### config.mk
export PLATFORM = ihp-sg13g2
export DESIGN_NAME = battle_grid_controller_flat
export DESIGN_NICKNAME = d
export VERILOG_FILES = /design/src/rtl/battle_grid_controller_if.sv /design/src/rtl/battle_grid_controller.sv /design/src/flat_wrapper.sv
export SDC_FILE = /design/constraint.sdc
export NUM_CORES = 1
export LEC_CHECK = 0
export ABC_AREA = 1
export BUFFER_PORTS_ARGS = -buffer_cell sg13g2_buf_2
export CAP_MARGIN = 20
export CORE_UTILIZATION = 61
export DETAILED_ROUTE_END_ITERATION = 8
export HOLD_SLACK_MARGIN = 0.02
export PLACE_DENSITY = 0.88
export SLEW_MARGIN = 10
export SYNTH_ARGS = -nofsm -noshare
export SYNTH_HDL_FRONTEND = slang
export SYNTH_SLANG_ARGS = --single-unit
### constraint.sdc
create_clock -name clk -period 3.1 [get_ports clk]
set_input_delay 0.31 -clock clk [delete_from_list [all_inputs] [get_ports clk]]
set_output_delay 0.31 -clock clk [all_outputs]
set_load 0.03 [all_outputs]
### src/rtl/battle_grid_controller_if.sv
// Signal bundle between the switch/button input layer and the battleship grid controller.
// Pure wiring, no latency; no backpressure: levels and one-shot buttons only.
// master drives the player inputs, slave is the controller driving the display and score.
interface battle_grid_controller_if #(
    parameter int COLS = 5,
    parameter int ROWS = 7
);
    logic                   onOff;
    logic                   status;
    logic                   save_game;
    logic                   attack_button;
    logic [COLS*ROWS-1:0]   board_in;
    logic [2:0]             columns_attack;
    logic [2:0]             rows_attack;
    logic [COLS*ROWS-1:0]   board_out;
    logic [5:0]             attacks_left;
    logic [6:0]             ships_left;
    logic                   game_over;
    logic                   win;
    logic                   err_pulse;

    modport master (
        output onOff, status, save_game, attack_button, board_in, columns_attack, rows_attack,
        input  board_out, attacks_left, ships_left, game_over, win, err_pulse
    );

    modport slave (
        input  onOff, status, save_game, attack_button, board_in, columns_attack, rows_attack,
        output board_out, attacks_left, ships_left, game_over, win, err_pulse
    );
endinterface

### src/rtl/battle_grid_controller.sv
// Battleship game controller: latches a layout, resolves strikes, drives the LED matrix.
// Latency: button state/score update 3 cycles after first sample, display 1 cycle later; switches 1+1.
// No backpressure: each synchronised button rising edge is acted on once or rejected with err_pulse.
module battle_grid_controller #(
    parameter int COLS        = 5,
    parameter int ROWS        = 7,
    parameter int MAX_ATTACKS = 10,
    parameter int BLINK_DIV   = 25_000_000
) (
    input  logic                    clk,
    input  logic                    reset,
    battle_grid_controller_if.slave bus
);
    localparam int N  = COLS * ROWS;
    localparam int BW = $clog2(BLINK_DIV);

    typedef enum logic [2:0] {S_OFF, S_PLACE, S_ATTACK, S_WIN, S_LOSE} state_t;

    state_t         state;
    logic [N-1:0]   layout, hit_mask, miss_mask, board_q, disp, tgt;
    logic [5:0]     att_left, att_dec;
    logic [6:0]     ships_q, ships_dec;
    logic           saved, err_q, win_q, over_q, place_err, place_err_q;
    logic [1:0]     save_sync, atk_sync;
    logic           save_prev, atk_prev, save_edge, atk_edge;
    logic [BW-1:0]  blink_cnt;
    logic           blink_ph;
    logic           in_grid, cell_marked, cell_ship;

    function automatic logic [6:0] popcount(input logic [N-1:0] v);
        logic [6:0] c;
        c = '0;
        for (int i = 0; i < N; i++) c = c + {6'd0, v[i]};
        return c;
    endfunction

    always_comb begin
        in_grid     = (int'(bus.columns_attack) < COLS) && (int'(bus.rows_attack) < ROWS);
        tgt         = in_grid ? (N'(1) << (int'(bus.columns_attack) * ROWS + int'(bus.rows_attack))) : '0;
        cell_marked = |((hit_mask | miss_mask) & tgt);
        cell_ship   = |(layout & tgt);
        att_dec     = att_left - 6'd1;
        ships_dec   = ships_q - {6'd0, cell_ship};
        place_err   = bus.status & ~saved;
    end

    // Misses and the target cell blink in opposite phases so they stay distinguishable.
    always_comb begin
        disp = '0;
        case (state)
            S_PLACE:  disp = place_err ? '0 : bus.board_in;
            S_ATTACK: disp = hit_mask | (blink_ph ? miss_mask : '0) | (blink_ph ? '0 : tgt);
            S_WIN:    disp = blink_ph ? layout : '0;
            S_LOSE:   disp = layout;
            default:  disp = '0;
        endcase
    end

    always_ff @(posedge clk) begin
        if (!reset) begin
            state       <= S_OFF;
            layout      <= '0;
            hit_mask    <= '0;
            miss_mask   <= '0;
            board_q     <= '0;
            att_left    <= '0;
            ships_q     <= '0;
            saved       <= 1'b0;
            err_q       <= 1'b0;
            win_q       <= 1'b0;
            over_q      <= 1'b0;
            place_err_q <= 1'b0;
            save_sync   <= '0;
            atk_sync    <= '0;
            save_prev   <= 1'b0;
            atk_prev    <= 1'b0;
            save_edge   <= 1'b0;
            atk_edge    <= 1'b0;
            blink_cnt   <= '0;
            blink_ph    <= 1'b1;
        end else begin
            save_sync   <= {save_sync[0], bus.save_game};
            atk_sync    <= {atk_sync[0], bus.attack_button};
            save_prev   <= save_sync[1];
            atk_prev    <= atk_sync[1];
            save_edge   <= save_sync[1] & ~save_prev;
            atk_edge    <= atk_sync[1] & ~atk_prev;
            board_q     <= disp;
            err_q       <= 1'b0;
            place_err_q <= 1'b0;

            if (blink_cnt == BW'(BLINK_DIV - 1)) begin
                blink_cnt <= '0;
                blink_ph  <= ~blink_ph;
            end else begin
                blink_cnt <= blink_cnt + BW'(1);
            end

            if (!bus.onOff) begin
                state  <= S_OFF;
                win_q  <= 1'b0;
                over_q <= 1'b0;
            end else begin
                case (state)
                    S_OFF: state <= (bus.status && saved) ? S_ATTACK : S_PLACE;
                    S_PLACE: begin
                        // Report the unsaved-attack request once, not every cycle it persists.
                        place_err_q <= place_err;
                        if (place_err && !place_err_q) err_q <= 1'b1;
                        if (save_edge) begin
                            layout    <= bus.board_in;
                            hit_mask  <= '0;
                            miss_mask <= '0;
                            att_left  <= 6'(MAX_ATTACKS);
                            ships_q   <= popcount(bus.board_in);
                            saved     <= 1'b1;
                        end
                        if (bus.status && saved) state <= S_ATTACK;
                    end
                    S_ATTACK: begin
                        if (!bus.status) begin
                            state <= S_PLACE;
                        end else if (atk_edge) begin
                            if (!in_grid || cell_marked) begin
                                err_q <= 1'b1;
                            end else begin
                                hit_mask  <= hit_mask | (cell_ship ? tgt : '0);
                                miss_mask <= miss_mask | (cell_ship ? '0 : tgt);
                                att_left  <= att_dec;
                                ships_q   <= ships_dec;
                                // Sinking the last ship wins even on the final attack.
                                if (ships_dec == 7'd0) begin
                                    state  <= S_WIN;
                                    win_q  <= 1'b1;
                                    over_q <= 1'b1;
                                end else if (att_dec == 6'd0) begin
                                    state  <= S_LOSE;
                                    over_q <= 1'b1;
                                end
                            end
                        end
                    end
                    default: begin
                        if (!bus.status) begin
                            state  <= S_PLACE;
                            win_q  <= 1'b0;
                            over_q <= 1'b0;
                        end
                    end
                endcase
            end
        end
    end

    assign bus.board_out    = board_q;
    assign bus.attacks_left = att_left;
    assign bus.ships_left   = ships_q;
    assign bus.game_over    = over_q;
    assign bus.win          = win_q;
    assign bus.err_pulse    = err_q;
endmodule

### src/flat_wrapper.sv
// flat-port wrapper written by rule: the top's interface ports become plain ports
module battle_grid_controller_flat 
#(
    parameter int COLS        = 5,
    parameter int ROWS        = 7,
    parameter int MAX_ATTACKS = 10,
    parameter int BLINK_DIV   = 25_000_000
)
  (clk, reset, bus_onOff, bus_status, bus_save_game, bus_attack_button, bus_board_in, bus_columns_attack, bus_rows_attack, bus_board_out, bus_attacks_left, bus_ships_left, bus_game_over, bus_win, bus_err_pulse);
  battle_grid_controller_if #(.COLS(COLS), .ROWS(ROWS)) bus_i ();
  input  logic clk;
  input  logic reset;
  input wire logic [$bits(bus_i.onOff)-1:0] bus_onOff;
  input wire logic [$bits(bus_i.status)-1:0] bus_status;
  input wire logic [$bits(bus_i.save_game)-1:0] bus_save_game;
  input wire logic [$bits(bus_i.attack_button)-1:0] bus_attack_button;
  input wire logic [$bits(bus_i.board_in)-1:0] bus_board_in;
  input wire logic [$bits(bus_i.columns_attack)-1:0] bus_columns_attack;
  input wire logic [$bits(bus_i.rows_attack)-1:0] bus_rows_attack;
  output wire logic [$bits(bus_i.board_out)-1:0] bus_board_out;
  output wire logic [$bits(bus_i.attacks_left)-1:0] bus_attacks_left;
  output wire logic [$bits(bus_i.ships_left)-1:0] bus_ships_left;
  output wire logic [$bits(bus_i.game_over)-1:0] bus_game_over;
  output wire logic [$bits(bus_i.win)-1:0] bus_win;
  output wire logic [$bits(bus_i.err_pulse)-1:0] bus_err_pulse;
  assign bus_i.onOff = bus_onOff;
  assign bus_i.status = bus_status;
  assign bus_i.save_game = bus_save_game;
  assign bus_i.attack_button = bus_attack_button;
  assign bus_i.board_in = bus_board_in;
  assign bus_i.columns_attack = bus_columns_attack;
  assign bus_i.rows_attack = bus_rows_attack;
  assign bus_board_out = bus_i.board_out;
  assign bus_attacks_left = bus_i.attacks_left;
  assign bus_ships_left = bus_i.ships_left;
  assign bus_game_over = bus_i.game_over;
  assign bus_win = bus_i.win;
  assign bus_err_pulse = bus_i.err_pulse;
  battle_grid_controller #(.COLS(COLS), .ROWS(ROWS), .MAX_ATTACKS(MAX_ATTACKS), .BLINK_DIV(BLINK_DIV)) u_core (.clk(clk), .reset(reset), .bus(bus_i));
endmodule
* Word-level counts from Yosys, hierarchy flattened
Index checks and enable logic that the tools add are counted. W data, S select, Z words.
Cells by class: add/sub/neg operators 38, $mul 1, div/mod/pow operators 0, $lt $le $gt $ge 2, eq/ne operators 17, shift-type cells 1, mux-type cells 53, bitwise operators 16, reduce and logical (&&, ||, !) cells 21
Operators by type and width (count):
- $mux W35 | 14
- $add A7 B1 Y7 | 33
- $or A35 B35 Y35 | 5
- $pmux W35 S2 | 2
- $pmux W35 S4 | 1
- $and A35 B35 Y35 | 2
- $reduce_or A35 Y1 | 2
- $shl A1 B32 Y35 const A | 1
- $add A32 B4 Y32 | 1
- $mux W7 | 4
- $add A25 B1 Y25 const B | 1
- $eq A25 B25 Y1 const B | 1
- $mux W6 | 4
- $mux W3 | 7
- $reduce_and A6 Y1 | 3
- $mux W1 | 14
- $pmux W7 S2 | 1
- $pmux W6 S2 | 1
- $ne A2 B1 Y1 const B | 5
- $pmux W3 S3 | 1
- $logic_not A7 Y1 | 1
- $sub A7 B1 Y7 | 1
- $eq A3 B2 Y1 const B | 2
- $logic_not A6 Y1 | 1
- other kinds (25) | 41
Storage, ports and cells: register bits after elaboration 195, latch bits 0, RAM bits 0, memory bits (read-only) 0, bits of input ports 47, output and inout bits 51, logic and storage cells 169, memories kept 0

* Logic depth before layout (Yosys ltp)
Gate-level depths: netlist of the first run.
depth after elaboration 36, depth in mapped cells 36, mapped depth without buffers 36

* Worst setup path after synthesis of the first run
OpenSTA, ideal clock, no wires.
path type input to register, start in bus_columns_attack[0], end reg u_core.state[0], library setup time 0.129 ns, arrival time 2.504 ns, required time 2.971 ns, setup slack 0.467 ns, stages on the path 29, path buffers 3, cells stage by stage buf_8 -> inv_4 -> nand2_2 -> nand3_1 -> nand2_2 -> nor2_2 -> o21ai_1 -> nand2_2 -> o21ai_1 -> nand2_2 -> inv_4 -> buf_8 -> nand2_1 -> nor2_2 -> nor4_1 -> nand4_1 -> nor2_1 -> nand3_1 -> buf_4 -> nand3_1 -> nor3_2 -> nand2_2 -> xnor2_1 -> nand2_2 -> nand2_2 -> nor2b_2 -> nor2b_2 -> nand2_1 -> a21oi_1
On the way: cells in the longest elaborated chain, start to end 13, elaborated cells between the ends (all ways) 22, those cells by class 2 x add/sub; 1 x mul; 1 x order compare; 2 x eq/ne; 1 x shift; 6 x mux; 2 x bitwise; 7 x reduce/logical
Ends and longest elaborated chain:
- start: declaration | RTL line flat_wrapper.sv:18 | input wire logic [$bits(bus_i.columns_attack)-1:0] bus_columns_attack;
- $mul A3 B3 Y6 | RTL line battle_grid_controller.sv:39 | tgt = in_grid ? (N'(1) << (int'(bus.columns_attack) * ROWS + int'(bus.rows_attack))) : '0;
- $add A32 B4 Y32 | RTL line battle_grid_controller.sv:39
- $shl A1 B32 Y35 | RTL line battle_grid_controller.sv:39
- $mux W35 | RTL line battle_grid_controller.sv:39
- $and A35 B35 Y35 | RTL line battle_grid_controller.sv:41 | cell_ship = |(layout & tgt);
- $reduce_or A35 Y1 | RTL line battle_grid_controller.sv:41
- $sub A7 B1 Y7 | RTL line battle_grid_controller.sv:43 | ships_dec = ships_q - {6'd0, cell_ship};
- $logic_not A7 Y1 | RTL line battle_grid_controller.sv:132 | if (ships_dec == 7'd0) begin
- $mux W3 | RTL line battle_grid_controller.sv:132
- $mux W3 | RTL line battle_grid_controller.sv:124 | if (!in_grid || cell_marked) begin
- $mux W3 | RTL line battle_grid_controller.sv:123 | end else if (atk_edge) begin
- $mux W3 | RTL line battle_grid_controller.sv:121 | if (!bus.status) begin
- $pmux W3 S3 | RTL line battle_grid_controller.sv:104 | case (state)
- end signal: assignment | RTL line battle_grid_controller.sv:105 | S_OFF: state <= (bus.status && saved) ? S_ATTACK : S_PLACE;
- end: declaration | RTL line battle_grid_controller.sv:19 | state_t state;
Several ways; a longest one is shown, not always the timed one. The select of a mux whose other input is x is not followed. A chain may end at the register's enable or synchronous reset.

* Worst setup path after layout of the first run
start in bus_columns_attack[1], end reg u_core.state[2]
Same word-level chain as after synthesis.

==> metrics.yaml, run 1 <==
synthesis:
  syn-mean-instance-area_um2: 13.62
  synth.distinct_cells: 35
  ys.warnings.count: 1
  synth-seq-area-share_pct: 45.03
  yosysTopAreaCell: "dfrbpq_1"
  synth_largest_type_area_fraction_pct: 45.03
  syn-cell-area_um2: 21210
  synth_seq_cells: 195
  synthTopCellsByCount: "nand2_1, a21oi_1, inv_1"
  synthCells: 1557
  dominantRegCellSynth: "dfrbpq_1"
  synth.top_cells.by_area: "dfrbpq_1, a21oi_1, nand2_1"
  most_frequent_cell_after_synthesis: "nand2_1"
finish:
  layoutNonFillerInstCount: 1955
  area_growth_syn_to_layout_pct: 19.89
  nets: 2001
  num_antenna_cells: 0
  final_util_pct: 75.46
  final_layout_size_suffix_gt1_share_pct: 12.99
  fin_area_um2: 25430
timing:
  fin_hold_ws_ps: 81.76
  worst_margin_slew_ps: 526.0
  worst_clock_skew_ps: 21.41
  max_slew_margin_pct: 79.02
  slew_violations: 0
  setup_total_negative_slack_ps: 0
  postLayoutSetupSlackWorst_ps: 95.30
  setup_viol: 0
  hold_viol: 0
  final.min_clock_period_ps: 3005
  layout_worst_path_cycle_share_pct: 96.93
  max_freq_mhz: 332.8
  pins_over_their_fanout_limit: 1
run_status:
  violations: "max-fanout violations"
  status: "finished with violations"
detailed_routing:
  detailroute.via_count: 11970
  drt_wl_total_um: 49470
  mean_routed_wirelength_per_cell_um: 25.31
  detail_route.iter0.violations: 891
  detail-route-antenna-nets: 0
  vias_per_cell: 6.121
  first_pass_iters: 5
  drc: 0
global_route:
  via_count_of_the_first_global_routing_pass: 11310
  first_pass_grt_wire_length_um: 75440
  grt_usage_pct: 13.10
  grt_max_degree: 17
  grt-ovfl-total: 0
  antenna_found_initial: 0
critical_path:
  worst-endpoint-required_ps: 3360
  arrival_ps: 3260
  critical_path_class: "in2reg"
  crit_fanout: 4
  critical_path.startpoint_type: "input port"
  timing.critical_path.to_type: "flop"
floorplan:
  fp.dieArea_um2: 49060
  placementRows: 48
  ioPinCount: 98
  core_um2: 33700
  tap_cells: 0
  die_height_um: 221.5
  initial_core_util_pct: 62.94
  floorplan.die.width_um: 221.5
pwr:
  power_report.internal_total_mw: 5.720
  power.static_leakage_nw: 664.4
  power-per-cell-area_nw_per_um2: 308.5
  post-layout-total-power_mw: 7.847
  switching_share_pct: 27.10
  power_frac_clock_pct: 29.8
  irDropWorstVdd_mv: 6.944
  reg_power_share_pct: 46.1
  p_comb_share_pct: 24.2
  power.net_switching_mw: 2.126
cts:
  cts_hold_repair.buffers: 0
  max-clock-path-buffers: 3
  number_of_sinks_handled_by_clock_tree_synthesis: 195
  cts_root_buffer: "buf_8"
  cts-buffers-inserted: 49
  clk_latency_ps: 380
  clock_tree_from_tritoncts: "done"
  cts_max_level: 5
  clk_pin_slew_ps: 30
placed_design:
  place_hpwl_um: 38620
  area_after_dpl_um2: 23760
  place_congestion: 0.5141
  port-buffer-count: 97
  placed_cells: 1892
  dp_worst_setup_slack_ps: -212.9
job:
  drv_cap: 0
min_path:
  hold_path.class: "in2reg"
placed cells by master (no fill, tap or decap), types with 29 or more instances in the layout:
cell type	instances
nor2_1	105
nand2_1	236
buf_2	114
buf_1	103
a22oi_1	35
a21oi_1	235
inv_1	207
a221oi_1	31
nand2_2	29
nand3_1	57
dfrbpq_1	195
o21ai_1	124
buf_8	36
xnor2_1	29
nor3_1	41
nand2b_1	45
tiehi	195
layer usage:
metal / wire [um] / up-vias / GRT usage (%) / share of wire [%]
Metal1: - / 5907 / - / -
Metal4: 4024 / 10 / 0.8150 / 8.1
Metal5: 70 / - / 0 / 0.14
Metal2: 24880 / 5416 / 33.79 / 50
Metal3: 20490 / 634 / 19.34 / 41
cell families after synthesis:
group | after synthesis | share of synthesized area [%]
buffers and inverters | 292 | 9.092
xor gates and xnor gates | 38 | 2.600
other | 1 | 0.03421
AOI/OAI and AO/OA | 429 | 19.51
and+or+nand+nor | 602 | 23.73
DFF | 195 | 45.03
sequential cells by signal, indices dropped and copies added (netlist names):
| register | flops |
|---|---|
| u_core.atk_edge | 1 |
| u_core.atk_prev | 1 |
| u_core.atk_sync | 2 |
| u_core.blink_cnt | 25 |
| u_core.blink_ph | 1 |
| u_core.bus.attacks_left | 6 |
| u_core.bus.board_out | 35 |
| u_core.bus.err_pulse | 1 |
| u_core.bus.game_over | 1 |
| u_core.bus.ships_left | 7 |
| u_core.bus.win | 1 |
| u_core.hit_mask | 35 |
| u_core.layout | 35 |
| u_core.miss_mask | 35 |
| u_core.place_err_q | 1 |
| u_core.save_edge | 1 |
| u_core.save_prev | 1 |
| u_core.save_sync | 2 |
| u_core.saved | 1 |
| u_core.state | 3 |
worst max-delay path, stage by stage:
cell,delay (ps)
buf_2,60
inv_1,60
nand2_2,70
nand3_1,160
nand2_2,110
nor2_2,60
o21ai_1,160
nand3_1,200
nand3_1,180
nor2_2,90
nand2_2,70
nor2_1,70
nor4_1,210
nand4_1,180
nor2_1,120
nand3_1,170
buf_2,130
xnor2_1,90
nand4_1,130
nor2_2,120
nand2_2,100
buf_1,100
nand3_1,50
nand2_2,80
nor2b_1,110
nor3_2,60
cell type report:
class | instances | area (um2)
clock buffer | 49 | 1504
tie | 195 | 1415
sequential | 195 | 9553
clock inverter | 3 | 16.33
timing repair buffer | 226 | 1940
multi-input combinational | 1069 | 9780
fill | 1487 | 8270
inverter | 218 | 1227
power groups by stage:
stage	sequential (mW)	clock, mW	combinational (mW)
after floorplan	3.70	0	1.26
after global placement	3.64	0	1.72
after detailed placement	3.65	0	1.78
after CTS	3.62	2.33	1.81
after global routing	3.62	2.44	2.06
final	3.62	2.33	1.90
path summary, 6_finish.rpt:
kind / slack, ps / from / cells after the start / end
worst max register to register: 310 / u_core.blink_cnt[0]$_SDFF_PP0_ / 31 / u_core.blink_cnt[24]$_SDFF_PP0_
worst max-delay path: 100 / bus_columns_attack[1] / 26 / u_core.state[2]$_SDFFE_PN0P_
worst min-delay path: 80 / bus_attack_button / 3 / u_core.atk_sync[0]$_SDFF_PN0_
worst min register to register: 240 / u_core.atk_prev$_SDFF_PN0_ / 1 / u_core.atk_edge$_SDFF_PN0_
repair_timing:
item	4_1_cts	5_1_grt
resized for setup	0	15
setup buffers	0	11
setup endpoints to repair	0	81
(Power assumes the default switching activity.)
==> run 2: changes to the inputs <==
Settings changed: CORE_ASPECT_RATIO from default to 1.1.
==> metrics.yaml, run 2 (synthesized netlist as in run 1, its figures left out) <==
finish:
  fillCellCount: 1535  # +3.2%
  final_layout_size_suffix_gt1_share_pct: 12.56  # -0.43 points
  register_area_um2: 9553  # unchanged
  area_growth_syn_to_layout_pct: 19.76
  nets: 2005  # +0.20%
  layoutNonFillerInstCount: 1959  # +0.20%
  layout.cells.most_common_list: "nand2_1, a21oi_1, inv_1, dfrbpq_1, tiehi"
  final_common_cell: "nand2_1"
  num_antenna_cells: 0  # unchanged
  multi_input_gate_area_um2: 9740  # -0.41%
  fin_area_um2: 25410  # -0.11%
timing:
  layout_worst_path_cycle_share_pct: 94.03  # -2.9 points
  slew_violations: 0  # unchanged
  setup_viol: 0  # unchanged
  max_freq_mhz: 343.1  # +3.1%
  max_slew_margin_pct: 81.66  # +2.6 points
  worst_clock_skew_ps: 8.783  # -12.62 ps
  final.min_clock_period_ps: 2915  # -89.75 ps
  worst_margin_slew_ps: 459.9  # -66.13 ps
  setup_total_negative_slack_ps: 0  # unchanged
  rsz0062_at_grt: "no"
  hold_viol: 0  # unchanged
  pins_over_their_fanout_limit: 1  # unchanged
  postLayoutSetupSlackWorst_ps: 185.0  # +89.75 ps
critical_path:
  timing.critical_path.slowest_stage_cell: "or3_1"
  crit_top_cell: "o21ai_1"
  arrival_ps: 3150  # -110 ps
  worst-endpoint-required_ps: 3340  # -20 ps
  critical_path_class: "in2reg"
  timing.critical_path.to_type: "flop"
  critical_path.startpoint_type: "input port"
  max_stage_delay_ps: 240  # +30 ps
  crit_fanout: 8  # +4
  ff2ff_path_depth: 31  # unchanged
floorplan:
  floorplan.die.width_um: 212.8  # -3.9%
  fp.dieArea_um2: 49070  # about the same
  ioPinCount: 98  # unchanged
  tap_cells: 0  # unchanged
  core_um2: 34150  # +1.3%
  die_height_um: 230.6  # +4.1%
  placementRows: 51  # +6.3%
  initial_core_util_pct: 62.13  # -0.81 points
global_route:
  first_pass_grt_wire_length_um: 76830  # +1.8%
  grt_usage_pct: 13.28  # +0.18 points
  antenna_found_initial: 0  # unchanged
  grt-ovfl-total: 0  # unchanged
  via_count_of_the_first_global_routing_pass: 11500  # +1.6%
  grt_max_degree: 17  # unchanged
placed_design:
  place_hpwl_um: 38860  # +0.63%
  place_congestion: 0.5335  # +3.8%
  area_after_dpl_um2: 23850  # +0.37%
  placed_cells: 1905  # +0.69%
  dp_worst_setup_slack_ps: -153.1  # +59.85 ps
  port-buffer-count: 97  # unchanged
job:
  drv_cap: 0  # unchanged
min_path:
  holdPathStages: 3  # unchanged
  hold_path.class: "in2reg"
detailed_routing:
  drc: 0  # unchanged
  mean_routed_wirelength_per_cell_um: 25.13  # -0.69%
  first_pass_iters: 5  # unchanged
  detail_route.iter0.violations: 1031  # +16%
  detailroute.via_count: 12100  # +1.1%
  vias_per_cell: 6.174  # +0.86%
  detail-route-antenna-nets: 0  # unchanged
  drt_wl_total_um: 49230  # -0.49%
cts:
  cts_hold_repair.buffers: 0  # unchanged
  cts-buffers-inserted: 49  # unchanged
  cts_root_buffer: "buf_8"
  clk_pin_slew_ps: 30  # about the same
  cts_max_level: 5  # unchanged
  clk_latency_ps: 380  # about the same
  clock_tree_from_tritoncts: "done"
  number_of_sinks_handled_by_clock_tree_synthesis: 195  # unchanged
  max-clock-path-buffers: 3  # unchanged
pwr:
  power.static_leakage_nw: 688.9  # +3.7%
  power-per-cell-area_nw_per_um2: 307.8  # -0.22%
  irDropWorstVdd_mv: 7.335  # +5.6%
run_status:
  status: "finished with violations"
  violations: "max-fanout violations"
==> run 2: cell count changes in the layout (fill, tap and decap cells not counted), moves of 3 or more <==
cell	delta
buf_1	+5
nor2_1	+3
nor2_2	-3
nor4_1	+3
nor4_2	-3
==> run 2: path summary, 6_finish.rpt <==
kind,start,endpoint,slack (ps)
max,bus_columns_attack[0],u_core.miss_mask[4]$_SDFFE_PN0P_,190
min,bus_save_game,u_core.save_sync[0]$_SDFF_PN0_,80
max reg2reg,u_core.blink_cnt[0]$_SDFF_PP0_,u_core.blink_cnt[24]$_SDFF_PP0_,440
min reg2reg,u_core.atk_prev$_SDFF_PN0_,u_core.atk_edge$_SDFF_PN0_,230
==> run 2: critical path: cells and delay by family <==
family,cells,cell delay (ps)
and+or+nand+nor,13,1440
AOI/OAI and AO/OA,6,750
buffers and inverters,7,640
==> run 2: final cells by class <==
type / instances / area share (%)
Clock buffer: 49 / 5.921
Clock inverter: 3 / 0.06428
Inverter: 218 / 4.821
Multi-Input combinational cell: 1069 / 38.34
Sequential cell: 195 / 37.60
Tie cell: 195 / 5.571
Timing Repair Buffer: 230 / 7.685
==> run 2: metrics by stage <==
step	power, mW	hold WS [ps]	util [%]
finish	7.821	83.42	74.40
global route	8.124	58.73	74.40
CTS	7.775	62.74	74.30
detailed placement	5.449	225.8	69.84
global placement	5.376	222.1	69.84
floorplan	4.954	218.9	-
==> run 2: what timing repair did <==
item,CTS,global route
setup endpoints to repair,0,27
gates resized for setup,0,5
setup buffers,0,3
==> run 2: report_power, final <==
group,switching (mW),internal (mW)
clock network,0.784,1.53
logic,1.27,0.613
registers,0.0640,3.56
total,2.12,5.70
==> run 2: layer usage <==
metal | global-route usage (%) | wire length [um]
Metal2 | 34.24 | 24560
Metal3 | 19.74 | 20400
Metal4 | 0.4846 | 4108
Metal5 | 0.07156 | 164
==> run 3: changes to the inputs <==
==> constraint.sdc (replaced) <==
create_clock -name clk -period 3.1 [get_ports clk]
set_input_delay 0.62 -clock clk [delete_from_list [all_inputs] [get_ports clk]]
set_output_delay 0.62 -clock clk [all_outputs]
set_load 0.03 [all_outputs]
==> metrics.yaml, run 3 (synthesized netlist as in run 1, its figures left out) <==
run_status:
  status: "finished with violations"
  violations: "max-fanout violations, negative setup slack"
critical_path:
  arrival_ps: 3380  # +230 ps
  timing.critical_path.slowest_stage_cell: "nor4_1"
  crit_fanout: 8  # unchanged
  critical_path.startpoint_type: "input port"
  critical_path.top_delay_family: "simple AND/OR/NAND/NOR gates"
  worst-path-buf-inv: 11  # +4
  worst-endpoint-required_ps: 3310  # -30 ps
  max_stage_delay_ps: 220  # -20 ps
  critPathLaunch: "bus_columns_attack[0]"
  reg2reg_from: "u_core.blink_cnt[0]$_SDFF_PP0_"
  timing.critical_path.to_type: "flop"
  critical_path_class: "in2reg"
finish:
  final_util_pct: 80.08  # +5.7 points
  final_layout_size_suffix_gt1_share_pct: 15.89  # +3.3 points
  multi_input_gate_area_um2: 10010  # +2.8%
  fin_area_um2: 27340  # +7.6%
  num_antenna_cells: 0  # unchanged
  fillCellCount: 1263  # -18%
  nets: 2160  # +7.7%
  layout.cells.most_common_list: "buf_1, a21oi_1, nand2_1, inv_1"
  final_common_cell: "buf_1"
  area_growth_syn_to_layout_pct: 28.89
  register_area_um2: 9553  # unchanged
global_route:
  via_count_of_the_first_global_routing_pass: 11860  # +3.1%
  antenna_found_initial: 0  # unchanged
  grt_usage_pct: 13.79  # +0.51 points
  grt_max_degree: 17  # unchanged
  first_pass_grt_wire_length_um: 80170  # +4.3%
  grt-ovfl-total: 0  # unchanged
timing:
  setup_viol: 17  # +17
  hold_viol: 0  # unchanged
  max_freq_mhz: 315.2  # -8.1%
  final.min_clock_period_ps: 3172  # +257.2 ps
  max_slew_margin_pct: 75.06  # -6.6 points
  rsz0062_at_grt: "yes"
  slew_violations: 0  # unchanged
  layout_worst_path_cycle_share_pct: 102.3  # +8.3 points
  postLayoutSetupSlackWorst_ps: -72.16  # -257.2 ps
  pins_over_their_fanout_limit: 1  # unchanged
  worst_margin_slew_ps: 625.4  # +165.5 ps
  worst_clock_skew_ps: 8.106  # -0.6774 ps
  setup_total_negative_slack_ps: -308.6  # -308.6 ps
pwr:
  power.net_switching_mw: 2.225  # +5.2%
  switching_share_pct: 27.51  # +0.46 points
  post-layout-total-power_mw: 8.090  # +3.4%
  p_comb_share_pct: 26.5  # +2.4 points
  power_report.internal_total_mw: 5.864  # +2.8%
  irDropWorstVdd_mv: 7.979  # +8.8%
  reg_power_share_pct: 44.7  # -1.6 points
  power_frac_clock_pct: 28.8  # -0.9 points
  power-per-cell-area_nw_per_um2: 295.9  # -3.9%
  power.static_leakage_nw: 631.4  # -8.3%
cts:
  cts_hold_repair.buffers: 0  # unchanged
  cts-buffers-inserted: 49  # unchanged
  max-clock-path-buffers: 3  # unchanged
  cts_max_level: 5  # unchanged
  cts_root_buffer: "buf_8"
  clk_pin_slew_ps: 30  # about the same
  clk_latency_ps: 370  # about the same
  number_of_sinks_handled_by_clock_tree_synthesis: 195  # unchanged
  clock_tree_from_tritoncts: "done"
placed_design:
  area_after_dpl_um2: 24970  # +4.7%
  dp_worst_setup_slack_ps: -259.8  # -106.7 ps
  place_hpwl_um: 40200  # +3.4%
  port-buffer-count: 97  # unchanged
  place_congestion: 0.4969  # -6.9%
floorplan:
  die_height_um: 230.6  # unchanged
  ioPinCount: 98  # unchanged
  fp.dieArea_um2: 49070  # unchanged
  core_um2: 34150  # unchanged
  placementRows: 51  # unchanged
  floorplan.die.width_um: 212.8  # unchanged
  tap_cells: 0  # unchanged
  initial_core_util_pct: 62.13  # unchanged
min_path:
  hp-start: "u_core.save_prev$_SDFF_PN0_"
  hold_path.class: "reg2reg"
detailed_routing:
  mean_routed_wirelength_per_cell_um: 26.04  # +3.6%
  vias_per_cell: 6.289  # +1.9%
  detail_route.iter0.violations: 1314  # +27%
  detailroute.via_count: 13290  # +9.9%
  first_pass_iters: 5  # unchanged
  drt_wl_total_um: 55050  # +12%
  drc: 0  # unchanged
  detail-route-antenna-nets: 0  # unchanged
job:
  drv_cap: 0  # unchanged
[run 3: changes by cell type in the layout (fill, tap and decap cells not counted), moves of 8 or more]
| cell | before | now |
|---|---|---|
| nand2_2 | 28 | 44 |
| nand2_1 | 237 | 221 |
| buf_4 | 6 | 18 |
| buf_8 | 35 | 45 |
| nor4_1 | 18 | 10 |
| nor2_2 | 25 | 49 |
| nor2_1 | 108 | 84 |
| buf_1 | 108 | 233 |
| nor4_2 | 0 | 8 |
[run 3: routing by layer]
layer	global-route usage, %	share of wire (%)	routed length (um)
Metal2	35.94	48	26540
Metal3	19.88	39	21480
Metal5	0.1073	0.44	242
Metal4	0.8371	12	6790
[run 3: per-stage QoR]
step	hold slack [ps]	instances
4_1_cts	235.2	2075
3_5_place_dp	226.1	2023
2_1_floorplan	218.9	1751
6_report	230.2	2114
3_3_place_gp	223.9	2023
5_1_grt	240.1	2114
[run 3: path summary, 6_finish.rpt]
path | slack [ps] | end | cells past startpoint
setup reg to reg | 380 | u_core.blink_cnt[22]$_SDFF_PP0_ | 33
setup / recovery | -70 | u_core.miss_mask[28]$_SDFFE_PN0P_ | 29
hold / removal | 230 | u_core.save_edge$_SDFF_PN0_ | 1
hold reg to reg | 230 | u_core.save_edge$_SDFF_PN0_ | 1
[run 3: repair_timing]
item,4_1_cts,5_1_grt
setup buffers,0,41
setup endpoints to repair,0,90
endpoints found under the hold margin,0,0
resized for setup,0,94
[run 3: power by group through the flow]
stage / Sequential (mW) / Clock [mW] / Combinational, mW
finish: 3.62 / 2.33 / 2.14
global route: 3.62 / 2.42 / 2.32
CTS: 3.62 / 2.31 / 1.95
detailed placement: 3.65 / 0 / 1.92
global placement: 3.64 / 0 / 1.84
floorplan: 3.70 / 0 / 1.26
[run 3: layout make-up]
class / count / share of cell area (%)
clock buffer: 49 / 5.501
clock inverter: 3 / 0.05972
sequential: 195 / 34.94
timing repair buffer: 385 / 13.15
tie: 195 / 5.176
inverter: 218 / 4.565
multi-input combinational: 1069 / 36.61
[run 3: worst register-to-register path, delay by kind of cell, from the launching register on]
family / cells / stage delay, ps
buffers and inverters: 13 / 820
DFF: 1 / 200
and+or+nand+nor: 19 / 1540
AOI/OAI and AO/OA: 1 / 60
